`src/rtl/seq_pkg.sv`:
```
// -----------------------------------------------------------------------------
// seq_pkg
// Shared definitions for the bus sequencer: opcode constants, the sequencer
// state enum, the instruction word layout and a one-hot helper.
// -----------------------------------------------------------------------------
package seq_pkg;

    // Opcode field values (instr[7:6]).
    localparam logic [1:0] OP_MOV = 2'b00;
    localparam logic [1:0] OP_ADD = 2'b01;
    localparam logic [1:0] OP_SUB = 2'b10;
    localparam logic [1:0] OP_LDI = 2'b11;

    // S_NOP is only reached when subtract support is compiled out: an
    // opcode-10 word then retires in one cycle with no strobes.
    typedef enum logic [2:0] {
        S_IDLE  = 3'd0,
        S_XFER  = 3'd1,
        S_OPA   = 3'd2,
        S_OPB   = 3'd3,
        S_WB    = 3'd4,
        S_IMM   = 3'd5,
        S_IMMWB = 3'd6,
        S_NOP   = 3'd7
    } state_t;

    // Instruction word layout; the two low bits carry no meaning.
    typedef struct packed {
        logic [1:0] op;
        logic [1:0] dst;
        logic [1:0] src;
        logic [1:0] rsvd;
    } instr_t;

    // Register index to one-hot select.
    function automatic logic [3:0] onehot4(input logic [1:0] idx);
        return 4'b0001 << idx;
    endfunction

endpackage : seq_pkg

```
`src/rtl/seq_strobe_dec.sv`:
```
// -----------------------------------------------------------------------------
// seq_strobe_dec
// Combinational decode of sequencer state plus latched dst/src register
// fields into the one-hot output-enable and load-strobe vectors for R0..R3.
//
// Ports
//   i_state   current sequencer state
//   i_dst     latched destination register index
//   i_src     latched source register index
//   o_reg_oe  one-hot bus output enable (R0..R3)
//   o_reg_ld  one-hot load strobe (R0..R3)
// -----------------------------------------------------------------------------
module seq_strobe_dec
    import seq_pkg::*;
(
    input  state_t     i_state,
    input  logic [1:0] i_dst,
    input  logic [1:0] i_src,
    output logic [3:0] o_reg_oe,
    output logic [3:0] o_reg_ld
);

    always_comb begin
        // NOTE: every output gets a default before the case so no path
        // leaves a value unassigned, which would otherwise infer a latch.
        o_reg_oe = 4'b0000;
        o_reg_ld = 4'b0000;
        case (i_state)
            S_XFER: begin
                o_reg_oe = onehot4(i_src);
                o_reg_ld = onehot4(i_dst);
            end
            // The destination is read first as ALU operand A, then the
            // source as operand B.
            S_OPA:   o_reg_oe = onehot4(i_dst);
            S_OPB:   o_reg_oe = onehot4(i_src);
            S_WB,
            S_IMMWB: o_reg_ld = onehot4(i_dst);
            default: ;
        endcase
    end

endmodule : seq_strobe_dec

```
`src/rtl/bus_sequencer.sv`:
```
// -----------------------------------------------------------------------------
// bus_sequencer
// Micro-sequencer for a 4-register, single-bus datapath with an add/subtract
// ALU and an immediate source. Accepts one instruction at a time over a
// valid/ready handshake and steps the bus strobes through the states needed
// to execute it. All strobes are Moore decodes of state plus the latched
// instruction fields and immediate.
//
// Instruction word: [7:6] op, [5:4] dst, [3:2] src, [1:0] ignored.
//   00 MOV  Rdst <- Rsrc           (XFER)
//   01 ADD  Rdst <- Rdst + Rsrc    (OPA, OPB, WB)
//   10 SUB  Rdst <- Rdst - Rsrc    (OPA, OPB, WB)
//   11 LDI  Rdst <- next word      (IMM, IMMWB)
//
// Configuration
//   SEQ_SUB_EN  when defined, opcode 10 executes SUB; when undefined it is
//               accepted as a one-cycle NOP that only pulses op_done.
//
// Ports
//   clk          clock, rising edge
//   rst          asynchronous active-high reset
//   instr_in     instruction or LDI immediate word
//   instr_valid  instr_in is presented
//   instr_ready  sequencer accepts instr_in this cycle (IDLE, IMM)
//   reg_oe       one-hot bus output enables R0..R3
//   reg_ld       one-hot load strobes R0..R3
//   alu_a_ld     load ALU operand A from bus
//   alu_b_ld     load ALU operand B from bus
//   alu_sub      ALU mode, 1 = subtract
//   alu_oe       ALU result drives bus
//   imm_oe       immediate drives bus
//   imm          held immediate value
//   op_done      one-cycle pulse on the final cycle of each instruction
// -----------------------------------------------------------------------------
module bus_sequencer
    import seq_pkg::*;
(
    input  logic       clk,
    input  logic       rst,
    input  logic [7:0] instr_in,
    input  logic       instr_valid,
    output logic       instr_ready,
    output logic [3:0] reg_oe,
    output logic [3:0] reg_ld,
    output logic       alu_a_ld,
    output logic       alu_b_ld,
    output logic       alu_sub,
    output logic       alu_oe,
    output logic       imm_oe,
    output logic [7:0] imm,
    output logic       op_done
);

    state_t     r_state;
    state_t     w_next_state;
    logic [1:0] r_dst;
    logic [1:0] r_src;
    logic       r_sub;
    logic [7:0] r_imm;

    instr_t     w_instr;
    logic       w_xfer;
    logic       w_sub_op;
    logic       w_unused_rsvd;

    assign w_instr       = instr_t'(instr_in);
    assign w_unused_rsvd = ^w_instr.rsvd;
    assign w_xfer        = instr_valid && instr_ready;

`ifdef SEQ_SUB_EN
    assign w_sub_op = (w_instr.op == OP_SUB);
`else
    assign w_sub_op = 1'b0;
`endif

    // ------------------------------------------------------------------
    // Next-state logic
    // ------------------------------------------------------------------
    always_comb begin
        w_next_state = r_state;
        case (r_state)
            S_IDLE: begin
                if (w_xfer) begin
                    case (w_instr.op)
                        OP_MOV:  w_next_state = S_XFER;
                        OP_ADD:  w_next_state = S_OPA;
`ifdef SEQ_SUB_EN
                        OP_SUB:  w_next_state = S_OPA;
`else
                        OP_SUB:  w_next_state = S_NOP;
`endif
                        OP_LDI:  w_next_state = S_IMM;
                        default: w_next_state = S_IDLE;
                    endcase
                end
            end
            S_OPA:   w_next_state = S_OPB;
            S_OPB:   w_next_state = S_WB;
            S_IMM:   if (w_xfer) w_next_state = S_IMMWB;
            S_XFER,
            S_WB,
            S_IMMWB,
            S_NOP:   w_next_state = S_IDLE;
            default: w_next_state = S_IDLE;
        endcase
    end

    // ------------------------------------------------------------------
    // State, latched instruction fields and immediate
    // ------------------------------------------------------------------
    always_ff @(posedge clk or posedge rst) begin
        if (rst) begin
            r_state <= S_IDLE;
            r_dst   <= 2'b00;
            r_src   <= 2'b00;
            r_sub   <= 1'b0;
            r_imm   <= 8'h00;
        end else begin
            // NOTE: non-blocking assignments so every register samples the
            // pre-edge values, independent of statement order.
            r_state <= w_next_state;
            if (r_state == S_IDLE && w_xfer) begin
                r_dst <= w_instr.dst;
                r_src <= w_instr.src;
                r_sub <= w_sub_op;
            end
            if (r_state == S_IMM && w_xfer) begin
                r_imm <= instr_in;
            end
        end
    end

    // ------------------------------------------------------------------
    // Register strobes
    // ------------------------------------------------------------------
    seq_strobe_dec u_strobe_dec (
        .i_state  (r_state),
        .i_dst    (r_dst),
        .i_src    (r_src),
        .o_reg_oe (reg_oe),
        .o_reg_ld (reg_ld)
    );

    // ------------------------------------------------------------------
    // Remaining Moore outputs
    // ------------------------------------------------------------------
    always_comb begin
        instr_ready = 1'b0;
        alu_a_ld    = 1'b0;
        alu_b_ld    = 1'b0;
        alu_sub     = 1'b0;
        alu_oe      = 1'b0;
        imm_oe      = 1'b0;
        op_done     = 1'b0;
        case (r_state)
            // Ready is masked by rst so nothing is accepted while the
            // reset is held, even though the state already reads IDLE.
            S_IDLE,
            S_IMM:   instr_ready = !rst;
            S_XFER,
            S_NOP:   op_done = 1'b1;
            S_OPA: begin
                alu_a_ld = 1'b1;
                alu_sub  = r_sub;
            end
            S_OPB: begin
                alu_b_ld = 1'b1;
                alu_sub  = r_sub;
            end
            S_WB: begin
                alu_oe   = 1'b1;
                alu_sub  = r_sub;
                op_done  = 1'b1;
            end
            S_IMMWB: begin
                imm_oe   = 1'b1;
                op_done  = 1'b1;
            end
            default: ;
        endcase
    end

    assign imm = r_imm;

endmodule : bus_sequencer

```
`config.mk`:
```
export PLATFORM = ihp-sg13g2
export DESIGN_NAME = bus_sequencer
export DESIGN_NICKNAME = d
export VERILOG_FILES = /design/src/rtl/seq_pkg.sv /design/src/rtl/seq_strobe_dec.sv /design/src/rtl/bus_sequencer.sv
export SDC_FILE = /design/constraint.sdc
export NUM_CORES = 1
export LEC_CHECK = 0
export ABC_AREA = 1
export BUFFER_PORTS_ARGS = -buffer_cell sg13g2_buf_2
export CORE_AREA = 24 24 87 90
export DETAILED_ROUTE_END_ITERATION = 10
export DIE_AREA = 0 0 111 114
export PLACE_DENSITY = 0.75
export SYNTH_ARGS = -nofsm -noshare
export SYNTH_HDL_FRONTEND = slang
export SYNTH_HIERARCHICAL = 1
export SYNTH_SLANG_ARGS = --single-unit
```
`constraint.sdc`:
```
create_clock -name clk -period 1.7 [get_ports clk]
set_clock_uncertainty 0.2 [all_clocks]
set_input_delay 0.34 -clock clk [delete_from_list [all_inputs] [get_ports clk]]
set_output_delay 0.34 -clock clk [all_outputs]
set_load 0.05 [all_outputs]
```
# [Yosys cells after proc, flatten, opt, wreduce, memory -nomap -nowiden]
# Index checks and enable logic that the tools add are counted.
[totals] ff_bits=15 inputBits=11 output_inout_bits=23 wordCells=41
[classes] n_eq_ne=12 shift=2 mux=12 n_reduce_logical=11
[ops] op="3-bit one-hot mux with 5 select lines" count=1
[ops] op="3-bit equality test, second input constant" count=4
[ops] op="3-bit one-hot mux with 4 select lines" count=1
[ops] op="4-bit one-hot mux with 2 select lines" count=1
[ops] op="1-bit by 2-bit left shift with 4-bit output, first input constant" count=2
[ops] op="3-bit by 2-bit equality test with 1-bit output, second input constant" count=2
[ops] op="1-bit 2-to-1 mux" count=6
[ops] op="3-bit 2-to-1 mux" count=2
[ops] op="2-bit equality test, second input constant" count=2
[ops] op="4-bit 2-to-1 mux" count=1
[ops] op="2-bit inequality test, second input constant" count=2
[ops] op="2-bit OR reduction" count=2
[ops] op="4-bit OR reduction" count=1
[ops] op="3-bit by 1-bit equality test with 1-bit output, second input constant" count=1
[ops] op="1-bit logical AND" count=3
[ops] op="3-bit logical NOT" count=1
[ops] op="3-bit OR reduction" count=1
[ops] op="2-bit by 1-bit equality test with 1-bit output, second input constant" count=1
[ops] op="2-bit logical NOT" count=1
[ops] op="2-bit AND reduction" count=1
[ops] op="1-bit logical NOT" count=1

# [Longest topological paths before layout]
# Gate-level depths: netlist of the first run.
[logic_depth] depth_word=6 depth_mapped=7 ltp_nobuf=7

# [Hierarchy]
# Netlist of the first run, hierarchy kept.
[by_module_without_submodules] mod="bus_sequencer" n_inst=1 cells_each=70 area_each_um2=1270.1
[by_module_without_submodules] mod="seq_strobe_dec" n_inst=1 cells_each=35 area_each_um2=279.4

# [Worst setup path after synthesis of the first run]
# OpenSTA, ideal clock, no wires.
[synth_timing] path_type="reg2reg" start="register r_state[0]" end="register r_dst[0]" setup_ps=122 t_arrival_ps=1231 required_time_ps=1378 setup_slack_ps=147 stages_incl_launch_ff=5 n_path_buf=0 synth_period_minus_slack_ps=1553 cell_sequence="dfrbpq_1 > nand3_1 > a21oi_1 > nand4_1 > nand2_1"
[synth_between] elab_chain_cells=5 elab_cells_between_ends=6
[synth_lines] item="from (decl)" line_no="bus_sequencer.sv:54" text="state_t r_state;"
[synth_lines] item="from (signal assigned)" line_no="bus_sequencer.sv:121" text="r_state <= w_next_state;"
[synth_lines] item="3-bit equality test / 3-bit logical NOT (equally long branches)" line_no="bus_sequencer.sv:155" text="case (r_state)"
[synth_lines] item="2-bit OR reduction (*)" line_no="bus_sequencer.sv:155"
[synth_lines] item="1-bit 2-to-1 mux (*)" line_no="bus_sequencer.sv:155"
[synth_lines] item="via instr_ready" line_no="bus_sequencer.sv:42" text="output logic instr_ready,"
[synth_lines] item="1-bit logical AND (*)" line_no="bus_sequencer.sv:68" text="assign w_xfer = instr_valid && instr_ready;"
[synth_lines] item="1-bit logical AND (*)" line_no="bus_sequencer.sv:122" text="if (r_state == S_IDLE && w_xfer) begin"
[synth_lines] item="to (signal assigned)" line_no="bus_sequencer.sv:123" text="r_dst <= w_instr.dst;"
[synth_lines] item="to (decl)" line_no="bus_sequencer.sv:56" text="logic [1:0] r_dst;"
# Mark *: on every way through the listed nets, which the timed path passes. The rest lies on a longest branch.
# A chain may end at the register's enable or synchronous reset.

# [Final worst setup path of the first run]
[layout_timing] start="register r_state[0]" end="output port reg_oe[0]"
[layout_between] elab_chain_cells=3 elab_cells_between_ends=5
[layout_lines] item="3-bit by 2-bit equality test with 1-bit output / 3-bit by 1-bit equality test with 1-bit output (equally long branches)" line_no="seq_strobe_dec.sv:28" text="case (i_state)"
[layout_lines] item="2-bit OR reduction (no line)"
[layout_lines] item="4-bit one-hot mux with 2 select lines (*)" line_no="seq_strobe_dec.sv:28"
[layout_lines] item="to (decl)" line_no="bus_sequencer.sv:43" text="output logic [3:0] reg_oe,"
# Every way passes the cells marked *; elsewhere a longest branch is shown, timed or not.

==> results of run 1 <==
## final timing paths
path,startpoint,slack (ps),to,depth (start not counted)
setup / recovery,r_state[0],100,reg_oe[0],6
hold / removal,imm[3],120,imm[3],1
setup reg to reg,r_state[1],320,imm[7],5
hold reg to reg,imm[3],120,imm[3],1
max in group asynchronous,rst,820,r_src[1],3
min in group asynchronous,rst,430,imm[6],3
## cell usage in the layout, fill, tap and decap left out
cell type and instances:
sg13g2_dfrbpq_1 15, sg13g2_nand4_1 5, sg13g2_o21ai_1 2, sg13g2_buf_2 37, sg13g2_nor2_1 4, sg13g2_inv_4 2
sg13g2_buf_1 5, sg13g2_nand2b_1 2, sg13g2_nor2b_1 1, sg13g2_inv_1 15, sg13g2_nand3_1 8, sg13g2_nor3_1 3
sg13g2_nand2_2 1, sg13g2_nor3_2 2, sg13g2_mux2_1 8, sg13g2_tielo 1, sg13g2_nor2_2 2, sg13g2_nand2_1 25
sg13g2_a21oi_1 9
## logic make-up (layout without fill, tap and decap cells)
logic type,Yosys count,in the layout,synth area share [%]
AO/OA/AOI/OAI,11,11,6.440
other,1,1,0.4684
AND/OR/NAND/NOR,53,53,29.51
buffers and inverters,17,59,6.792
multiplexers,8,8,9.368
flip-flops,15,15,47.42
## registers in the layout, summed over array words and instances (netlist names)
register,count
imm,8
r_dst,2
r_src,2
r_state,3
## power breakdown
| part | switching, W | internal (W) | total (W) |
|---|---|---|---|
| clock | 0.0000735 | 0.0000596 | 0.000133 |
| sequential | 0.0000785 | 0.000701 | 0.000780 |
| combinational | 0.000609 | 0.000257 | 0.000865 |
| total | 0.000761 | 0.00102 | 0.00178 |
## worst register-to-register path: cells and delay by family, from the launching register on
| kind | cells | stage delay, ps |
|---|---|---|
| AND/OR/NAND/NOR | 2 | 390 |
| buffers and inverters | 2 | 180 |
| flip-flops | 1 | 260 |
| multiplexers | 1 | 230 |
## metal layers
metal / part of all wire, % / global-route usage [%]
Metal3: 55 / 7.445
Metal4: 1.7 / 0.07713
Metal2: 43 / 7.713
Metal5: 0 / 0
## metrics by stage
stage / cells / total power (W) / util, % / cell area, sq um / hold WS (ps)
after floorplan: 105 / 0.001400 / - / 1550 / 92.32
after global placement: 141 / 0.001636 / 49.14 / 1869 / 107.3
after detailed placement: 141 / 0.001658 / 49.14 / 1869 / 110.3
after CTS: 147 / 0.001789 / 50.48 / 1920 / 123.4
after global routing: 147 / 0.001885 / 50.48 / 1920 / 120.5
final: 147 / 0.001778 / 50.48 / 1920 / 119.7
## layout make-up
cell class	count	area (sq um)	area share, %
tie	1	7.258	0.3781
clock buffer	5	45.36	2.363
multi-input combinational	72	702.2	36.58
inverter	16	97.98	5.104
clock inverter	1	5.443	0.2836
sequential	15	734.8	38.28
timing repair buffer	37	326.6	17.01
==> impl_summary.log, run 1 <==
INFO  metric cts-root-buf = sg13g2_buf_2
INFO  metric tapCellCount = 0
INFO  metric synthCells = 105
INFO  metric worst_setup_slack_before_clock_tree_synthesis = 302.0 ps
INFO  metric post-synth-top-count-cell = sg13g2_nand2_1
INFO  metric cp-end-kind = output pin
INFO  metric metal4_length = 54 um
INFO  metric startpoint_type = flop
INFO  metric first_iter_violations = 66
INFO  metric start_util = 40.74%
INFO  metric post_drt_via_cell_ratio = 5.272
INFO  metric dieHeight = 114 um
INFO  metric path_buf_inv = 3
INFO  metric synthDominantCellAreaShare = 47.42%
INFO  metric timing.critical_path.slowest_cell_delay = 240 ps
INFO  metric total_leakage_power = 126.8 nW
INFO  metric post_synth.cell_area_avg = 14.76 sq um
INFO  metric power_density = 926.2 nW/um^2
INFO  metric n_antenna_cell = 0
INFO  metric clock_sinks = 15
INFO  metric numPortBuffers = 32
INFO  metric hp-class = reg -> reg
INFO  metric die-width = 111 um
INFO  metric routed_vias = 775
INFO  metric insertion_delay = 180 ps
INFO  metric wl_per_cell = 22.14 um
INFO  metric coreArea = 3803 sq um
INFO  metric initial_antenna_violation_count = 0
INFO  metric number_of_buffers_inserted_to_repair_setup_after_cts = 0
INFO  metric fmax = 626.3 MHz
INFO  metric tritoncts = built
INFO  metric tightestPinTransition = 352.7 ps
INFO  metric synth-seq-cells = 15
INFO  metric drive_above_1_share = 29.93%
INFO  metric power.ir.vdd_worst = 12.60 mV
INFO  metric ys_top_cells_by_area = sg13g2_dfrbpq_1, sg13g2_nand2_1, sg13g2_mux2_1, sg13g2_a21oi_1, sg13g2_inv_1
INFO  metric gp_congestion = 0.5476
INFO  metric critical_path_required = 1160 ps
INFO  metric number_of_primary_i_o_pins = 34
INFO  metric synth.largest_area_cell = sg13g2_dfrbpq_1
INFO  metric fin_crit = 1597 ps
INFO  metric ys_top_cells_by_count = sg13g2_nand2_1, sg13g2_dfrbpq_1, sg13g2_inv_1, sg13g2_a21oi_1
INFO  metric dpl.hpwl = 2.796 mm
INFO  metric ys_seq_area_share = 47.42%
INFO  metric timing.critical_path.fanout_max = 7
INFO  metric crit_path_top_delay_cell = sg13g2_dfrbpq_1
INFO  metric crit_path_cell_trace = buf_1, inv_4, nor2_2, nand3_1, nand2_1, buf_2
INFO  metric cts.hold.buffers_added = 0
INFO  metric first_global_vias = 842
INFO  metric standard_cell_rows = 16
INFO  metric crit_path_arrival_time = 1060 ps
INFO  metric post_synth_instance_area = 1549 sq um
INFO  metric cts_made_buffers = 5
INFO  metric die_area = 12,650 sq um
INFO  metric grt_max_degree = 9
INFO  metric track_usage = 3.813%
INFO  metric detailroute.wirelength.metal3 = 1.791 mm
INFO  metric synth.distinct_cells = 18
INFO  metric syn-num-nets = 116
INFO  metric clock_path_buffers = 2
INFO  metric cts_htree_levels = 2
INFO  metric max-slew-margin-rel = 85.93%
INFO  metric timing_worst_setup_path_type = reg -> out
INFO  metric totalWireLength = 3.254 mm
INFO  metric postCtsResizedCells = 0
INFO  metric first_pass_grt_wire_length = 5.133 mm
INFO  metric wl_metal2 = 1.408 mm
INFO  metric number_of_setup_violations_in_the_final_report = 0
INFO  metric postLayoutSetupSlackWorst = 103.4 ps
INFO  metric yosys_warnings = 4
INFO  metric remaining_drc_errors = 0
INFO  metric detail-route-antenna-nets = 0
INFO  metric finalHoldViolCount = 0
INFO  metric cpLargestDelayFamily = buffers and inverters
INFO  metric rsz0062_at_grt = no
INFO  metric timing.final.crit_share = 93.92%
INFO  metric final_max_slew_viol_count = 0
INFO  metric drt_pre_antenna_iters = 4
INFO  metric synthFlopType = sg13g2_dfrbpq_1
INFO  metric fin_nets = 159
INFO  metric grt_remaining_overflow = 0
INFO  metric outcome = finished, final reports clean
INFO  metric fanout_violations = 0
INFO  metric synthToLayoutAreaGrowth = 23.89%
INFO  metric layout.filler_cells = 230
INFO  metric final.setup.tns = 0 ps
INFO  metric max-cap-violations = 0
INFO  metric path_clk_slew = 50 ps
Power figures use the tool's default switching activity.
==> run 2: changes to the inputs <==
--- a/config.mk
+++ b/config.mk
@@ -7,9 +7,9 @@
 export LEC_CHECK = 0
 export ABC_AREA = 1
 export BUFFER_PORTS_ARGS = -buffer_cell sg13g2_buf_2
-export CORE_AREA = 24 24 87 90
+export CORE_AREA = 20 20 83 86
 export DETAILED_ROUTE_END_ITERATION = 10
-export DIE_AREA = 0 0 111 114
+export DIE_AREA = 0 0 103 106
 export PLACE_DENSITY = 0.75
 export SYNTH_ARGS = -nofsm -noshare
 export SYNTH_HDL_FRONTEND = slang
==> run 2 against run 1 <==
  * Combinational power is essentially flat
  * Core utilization rose by 0.48 points
  * Global-route usage increased by 0.55 points
  * Register-to-register slack hardly changed
  * Flip-flop and latch count is the same
  * Clock-buffer cell count did not move
  * Non-clock buffer count is the same
  * Total power rose by 0.17%
  * Routed wire length is 0.98% lower
  * Sequential power barely moved
  * Critical endpoint is now instr_ready
==> impl_summary.log, run 2 (synthesis results as in run 1) <==
INFO  metric outcome = finished, final reports clean (unchanged)
INFO  metric fin_nets = 159 (unchanged)
INFO  metric total_leakage_power = 123.7 nW (was 126.8 nW)
INFO  metric timing.final.crit_share = 92.84% (was 93.92%)
INFO  metric standard_cell_rows = 16 (unchanged)
INFO  metric synthToLayoutAreaGrowth = 24.12% (was 23.89%)
INFO  metric routed_vias = 790 (was 775)
INFO  metric insertion_delay = 180 ps (about the same)
INFO  metric totalWireLength = 3.222 mm (was 3.254 mm)
INFO  metric wl_per_cell = 21.92 um (was 22.14 um)
INFO  metric gp_congestion = 0.5472 (was 0.5476)
INFO  metric tritoncts = built (unchanged)
INFO  metric n_antenna_cell = 0 (unchanged)
INFO  metric drive_above_1_share = 31.29% (was 29.93%)
INFO  metric clock_sinks = 15 (unchanged)
INFO  metric critical_path_required = 1160 ps (about the same)
INFO  metric final.setup.tns = 0 ps (unchanged)
INFO  metric number_of_primary_i_o_pins = 34 (unchanged)
INFO  metric hold-path-cell-count = 2 (was 1)
INFO  metric fmax = 633.6 MHz (was 626.3 MHz)
INFO  metric die_area = 10,920 sq um (was 12,650 sq um)
INFO  metric crit_path_arrival_time = 1040 ps (was 1060 ps)
INFO  metric final_cell_area = 1923 sq um (was 1920 sq um)
INFO  metric track_usage = 4.364% (was 3.813%)
INFO  metric worst_r2r_startpoint = r_state[1] (unchanged)
INFO  metric first_global_vias = 790 (was 842)
INFO  metric max-cap-violations = 0 (unchanged)
INFO  metric post_drt_via_cell_ratio = 5.374 (was 5.272)
INFO  metric tapCellCount = 0 (unchanged)
INFO  metric dpl.hpwl = 2.733 mm (was 2.796 mm)
INFO  metric crit-reg2reg-capture = imm[6] (was imm[7])
INFO  metric place_area = 1871 sq um (was 1869 sq um)
INFO  metric cts_made_buffers = 5 (unchanged)
INFO  metric detail-route-antenna-nets = 0 (unchanged)
INFO  metric coreArea = 3774 sq um (was 3803 sq um)
INFO  metric timing.critical_path.fanout_max = 7 (unchanged)
INFO  metric first_pass_grt_wire_length = 5.025 mm (was 5.133 mm)
INFO  metric die-width = 103 um (was 111 um)
INFO  metric power.ir.vdd_worst = 12.86 mV (was 12.60 mV)
INFO  metric min-delay-start = r_src[0] (was imm[3])
INFO  metric crit_path_cell_trace = nor2_1, nand2_1, a21oi_1, buf_2 (was buf_1, inv_4, nor2_2, nand3_1, nand2_1, buf_2)
INFO  metric start_util = 41.06% (was 40.74%)
INFO  metric clock_path_buffers = 2 (unchanged)
INFO  metric startpoint_type = flop (unchanged)
INFO  metric timing.critical_path.slowest_cell_delay = 250 ps (was 240 ps)
INFO  metric hp-class = reg -> reg (unchanged)
INFO  metric drt_pre_antenna_iters = 4 (unchanged)
INFO  metric cts_htree_levels = 2 (unchanged)
INFO  metric path_clk_slew = 50 ps (about the same)
INFO  metric grt_remaining_overflow = 0 (unchanged)
INFO  metric first_iter_violations = 26 (was 66)
INFO  metric finalHoldViolCount = 0 (unchanged)
INFO  metric fin_crit = 1578 ps (was 1597 ps)
INFO  metric layout.filler_cells = 235 (was 230)
INFO  metric remaining_drc_errors = 0 (unchanged)
INFO  metric largest_reg_flops = 8 (unchanged)
INFO  metric fanout_violations = 0 (unchanged)
INFO  metric initial_antenna_violation_count = 0 (unchanged)
INFO  metric final_max_slew_viol_count = 0 (unchanged)
INFO  metric power_density = 926.0 nW/um^2 (was 926.2 nW/um^2)
INFO  metric number_of_setup_violations_in_the_final_report = 0 (unchanged)
INFO  metric worst_r2r_path_depth = 5 (unchanged)
INFO  metric number_of_buffers_inserted_to_repair_setup_after_cts = 0 (unchanged)
INFO  metric rsz0062_at_grt = no (unchanged)
INFO  metric numPortBuffers = 32 (unchanged)
INFO  metric max-slew-margin-rel = 85.70% (was 85.93%)
INFO  metric grt_max_degree = 9 (unchanged)
INFO  metric timing_worst_setup_path_type = reg -> out (unchanged)
INFO  metric dieHeight = 106 um (was 114 um)
INFO  metric crit_path_top_delay_cell = sg13g2_dfrbpq_1 (unchanged)
INFO  metric cts-root-buf = sg13g2_buf_2 (unchanged)
INFO  metric r2r_slack = 310 ps (was 320 ps)
INFO  metric cp-end-kind = output pin (unchanged)
INFO  metric hold_path_end = r_src[0] (was imm[3])
INFO  metric mostFrequentLayoutCell = sg13g2_buf_2 (unchanged)
INFO  metric p_total = 0.001781 W (was 0.001778 W)
INFO  metric layout.cells.most_common_list = sg13g2_buf_2, sg13g2_nand2_1, sg13g2_inv_1, sg13g2_dfrbpq_1, sg13g2_a21oi_1 (unchanged)
INFO  metric tightestPinTransition = 358.6 ps (was 352.7 ps)
INFO  metric worst_setup_path_startpoint = r_state[1] (was r_state[0])
run 2: changes by cell type in the layout (fill, tap and decap cells not counted):
cell | before | now
sg13g2_buf_1 | 5 | 3
sg13g2_buf_2 | 37 | 39
run 2: through the flow:
stage,cells,hold slack (ps),setup slack [ps],utilization [%]
6_report,147,123.5,121.7,50.96
5_1_grt,147,125.8,0.3225,50.96
4_1_cts,147,123.9,77.17,50.91
3_5_place_dp,141,111.0,289.9,49.57
3_3_place_gp,141,107.6,348.6,49.57
2_1_floorplan,105,92.32,146.6,-
run 2: critical path, delay by kind of cell, from the launching register on:
kind | cells | cell delay, ps
compound gates | 1 | 210
buf+inv | 1 | 210
flops | 1 | 250
simple gates | 2 | 180
run 2: worst max-delay path by stage:
stage / end / slack, ps
6_report: instr_ready / 120
3_3_place_gp: reg_oe[2] / 350
2_1_floorplan: r_dst[0] / 150
4_1_cts: reg_oe[0] / 80
3_5_place_dp: reg_oe[0] / 290
5_1_grt: instr_ready / 0.3
run 2: power breakdown:
group	internal [W]	switching, W
registers	0.000701	0.0000815
logic	0.000259	0.000604
clock network	0.0000597	0.0000760
run 2: layout make-up:
cell class / instances / area [sq um] / area share, %
repair buffers: 37 / 330.2 / 17.17
flip-flops and latches: 15 / 734.8 / 38.21
multi-input cells: 72 / 702.2 / 36.51
clock buffers: 5 / 45.36 / 2.358
inverters: 16 / 97.98 / 5.094
tie cells: 1 / 7.258 / 0.3774
clock inverters: 1 / 5.443 / 0.2830
run 2: timing repair:
action                     CTS  global route
resized for setup            0             1
hold buffers                 0             0
setup endpoints to repair    0             2
run 2: routing by layer:
metal	part of all wire [%]	GRT usage (%)	wire, um
Metal5	0	0	0
Metal3	54	8.097	1728
Metal4	1.1	0	35
Metal2	45	9.517	1458
==> run 3: changes to the inputs <==
==> constraint.sdc (replaced) <==
create_clock -name clk -period 1.7 [get_ports clk]
set_clock_uncertainty 0.2 [all_clocks]
set_input_delay 0.085 -clock clk [delete_from_list [all_inputs] [get_ports clk]]
set_output_delay 0.085 -clock clk [all_outputs]
set_load 0.05 [all_outputs]
==> run 3 against run 2 <==
  * First-iteration DRC count is 54% higher
  * Die area unchanged
  * Worst hold slack got worse by 93 ps
  * Register-to-register slack worse by 170 ps
  * Critical path depth up 3
  * Global-route usage increased by 0.25 points
  * Setup slack improved by 17 ps
  * Critical endpoint is now r_src[1]
==> impl_summary.log, run 3 (synthesis results as in run 1) <==
INFO  metric timing.critical_path.fanout_max = 8 (was 7)
INFO  metric total_leakage_power = 114.8 nW (was 123.7 nW)
INFO  metric layout.cells.most_common_list = sg13g2_buf_2, sg13g2_nand2_1, sg13g2_dfrbpq_1 (was sg13g2_buf_2, sg13g2_nand2_1, sg13g2_inv_1, sg13g2_dfrbpq_1, sg13g2_a21oi_1)
INFO  metric outcome = finished, final reports clean (unchanged)
INFO  metric n_antenna_cell = 0 (unchanged)
INFO  metric timing_worst_setup_path_type = reg -> reg (was reg -> out)
INFO  metric number_of_setup_violations_in_the_final_report = 0 (unchanged)
INFO  metric dieHeight = 106 um (unchanged)
INFO  metric wl_per_cell = 20.56 um (was 21.92 um)
INFO  metric power_density = 837.4 nW/um^2 (was 926.0 nW/um^2)
INFO  metric drive_above_1_share = 29.63% (was 31.29%)
INFO  metric first_iter_violations = 40 (was 26)
INFO  metric crit_path_cell_trace = buf_1, inv_1, nand2_2, a21oi_2, nand4_1, dlygate4sd3_1, nand2_1 (was nor2_1, nand2_1, a21oi_1, buf_2)
INFO  metric routed_vias = 825 (was 790)
INFO  metric cp-end-kind = flop (was output pin)
INFO  metric tritoncts = built (unchanged)
INFO  metric standard_cell_rows = 16 (unchanged)
INFO  metric crit_path_top_delay_cell = sg13g2_dlygate4sd3_1 (was sg13g2_dfrbpq_1)
INFO  metric place_inst = 140 (was 141)
INFO  metric power.ir.vdd_worst = 7.487 mV (was 12.86 mV)
INFO  metric cts_htree_levels = 2 (unchanged)
INFO  metric first_global_vias = 889 (was 790)
INFO  metric first_pass_grt_wire_length = 5.479 mm (was 5.025 mm)
INFO  metric fin_nets = 174 (was 159)
INFO  metric crit-reg2reg-capture = r_src[1] (was imm[6])
INFO  metric hp-class = in -> reg (was reg -> reg)
INFO  metric rsz0062_at_grt = no (unchanged)
INFO  metric gp_congestion = 0.5436 (was 0.5472)
INFO  metric remaining_drc_errors = 0 (unchanged)
INFO  metric multi_input_area = 711.2 sq um (was 702.2 sq um)
INFO  metric timing.final.crit_share = 91.82% (was 92.84%)
INFO  metric layout.filler_cells = 208 (was 235)
INFO  metric final-seq-area = 734.8 sq um (unchanged)
INFO  metric track_usage = 4.614% (was 4.364%)
INFO  metric max-slew-margin-rel = 85.94% (was 85.70%)
INFO  metric largest_reg_flops = 8 (unchanged)
INFO  metric place_area = 1862 sq um (was 1871 sq um)
INFO  metric worst_setup_slack_before_clock_tree_synthesis = 286.0 ps (was 289.9 ps)
INFO  metric die_area = 10,920 sq um (unchanged)
INFO  metric dpl.hpwl = 2.594 mm (was 2.733 mm)
INFO  metric worst_r2r_path_depth = 7 (was 5)
INFO  metric startpoint_type = flop (unchanged)
INFO  metric r2r_slack = 140 ps (was 310 ps)
INFO  metric postLayoutSetupSlackWorst = 139.1 ps (was 121.7 ps)
INFO  metric min-delay-start = instr_valid (was r_src[0])
INFO  metric utilization = 57.36% (was 50.96%)
INFO  metric tightestPinTransition = 352.5 ps (was 358.6 ps)
INFO  metric final.setup.tns = 0 ps (unchanged)
INFO  metric clock_path_buffers = 2 (unchanged)
INFO  metric cts-root-buf = sg13g2_buf_2 (unchanged)
INFO  metric totalWireLength = 3.330 mm (was 3.222 mm)
INFO  metric fmax = 640.7 MHz (was 633.6 MHz)
INFO  metric post_drt_via_cell_ratio = 5.093 (was 5.374)
INFO  metric grt_max_degree = 9 (unchanged)
INFO  metric numPortBuffers = 32 (unchanged)
INFO  metric final_cell_area = 2165 sq um (was 1923 sq um)
INFO  metric path_clk_slew = 50 ps (about the same)
INFO  metric critical_path_required = 1560 ps (was 1160 ps)
INFO  metric hold-path-cell-count = 4 (was 2)
INFO  metric timing.critical_path.slowest_cell_delay = 420 ps (was 250 ps)
INFO  metric fin_crit = 1561 ps (was 1578 ps)
INFO  metric hold_path_end = r_dst[1] (was r_src[0])
INFO  metric detail-route-antenna-nets = 0 (unchanged)
INFO  metric number_of_primary_i_o_pins = 34 (unchanged)
INFO  metric initial_antenna_violation_count = 0 (unchanged)
INFO  metric insertion_delay = 180 ps (about the same)
INFO  metric finalHoldViolCount = 0 (unchanged)
INFO  metric max-cap-violations = 0 (unchanged)
INFO  metric stdcell_count = 162 (was 147)
INFO  metric start_util = 41.06% (unchanged)
INFO  metric crit_path_arrival_time = 1420 ps (was 1040 ps)
INFO  metric mostFrequentLayoutCell = sg13g2_buf_2 (unchanged)
INFO  metric tapCellCount = 0 (unchanged)
INFO  metric clock_sinks = 15 (unchanged)
INFO  metric fanout_violations = 0 (unchanged)
INFO  metric drt_pre_antenna_iters = 4 (unchanged)
INFO  metric cts_made_buffers = 5 (unchanged)
INFO  metric grt_remaining_overflow = 0 (unchanged)
INFO  metric worst_r2r_startpoint = r_state[2] (was r_state[1])
INFO  metric synthToLayoutAreaGrowth = 39.70% (was 24.12%)
INFO  metric final_max_slew_viol_count = 0 (unchanged)
INFO  metric coreArea = 3774 sq um (unchanged)
INFO  metric die-width = 103 um (unchanged)
-- run 3: cell types whose count changed in the layout (fill, tap and decap cells not counted), sizes merged --
cell and change:
buf +2, dlygate4sd3 +13
-- run 3: final cells by class --
type                            count  share of cell area [%]
Timing Repair Buffer               52                   25.90
Clock inverter                      1                  0.2515
Sequential cell                    15                   33.95
Tie cell                            1                  0.3353
Inverter                           16                   4.610
Multi-Input combinational cell     72                   32.86
Clock buffer                        5                   2.096
-- run 3: worst max-delay path by stage --
stage / slack (ps) / end / cells after the start / startpoint
2_1_floorplan: 150 / r_dst[0] / 4 / r_state[0]
5_1_grt: 30 / r_src[1] / 7 / r_state[2]
3_3_place_gp: 350 / imm[2] / 4 / r_state[1]
3_5_place_dp: 290 / imm[4] / 4 / r_state[1]
6_report: 140 / r_src[1] / 7 / r_state[2]
4_1_cts: 70 / r_src[0] / 6 / r_state[1]
-- run 3: worst max-delay path, delay by kind of cell, from the launching register on --
| family | cells | cell delay [ps] |
|---|---|---|
| buf+inv | 3 | 690 |
| flops | 1 | 180 |
| compound gates | 1 | 120 |
| simple gates | 3 | 260 |
-- run 3: metal layers --
metal	GRT usage (%)	wire (um)
Metal2	10.76	1631
Metal3	8.065	1670
Metal4	0	29
Metal5	0	0
-- run 3: timing repair --
item	4_1_cts	5_1_grt
endpoints found under the setup margin	0	4
hold buffers	13	0
setup buffers	0	3
gates resized for setup	0	3
endpoints found under the hold margin	14	0
-- run 3: through the flow --
step,power [W],hold WS [ps]
after global routing,0.001925,52.97
after floorplan,0.001400,-11.85
after CTS,0.001801,22.84
final,0.001813,30.69
after detailed placement,0.001649,70.21
after global placement,0.001628,69.56
-- run 3: power breakdown --
part / total, W / switching [W] / internal (W)
Sequential: 0.000776 / 0.0000751 / 0.000701
Clock: 0.000133 / 0.0000729 / 0.0000597
Combinational: 0.000904 / 0.000618 / 0.000285
Total: 0.00181 / 0.000766 / 0.00105
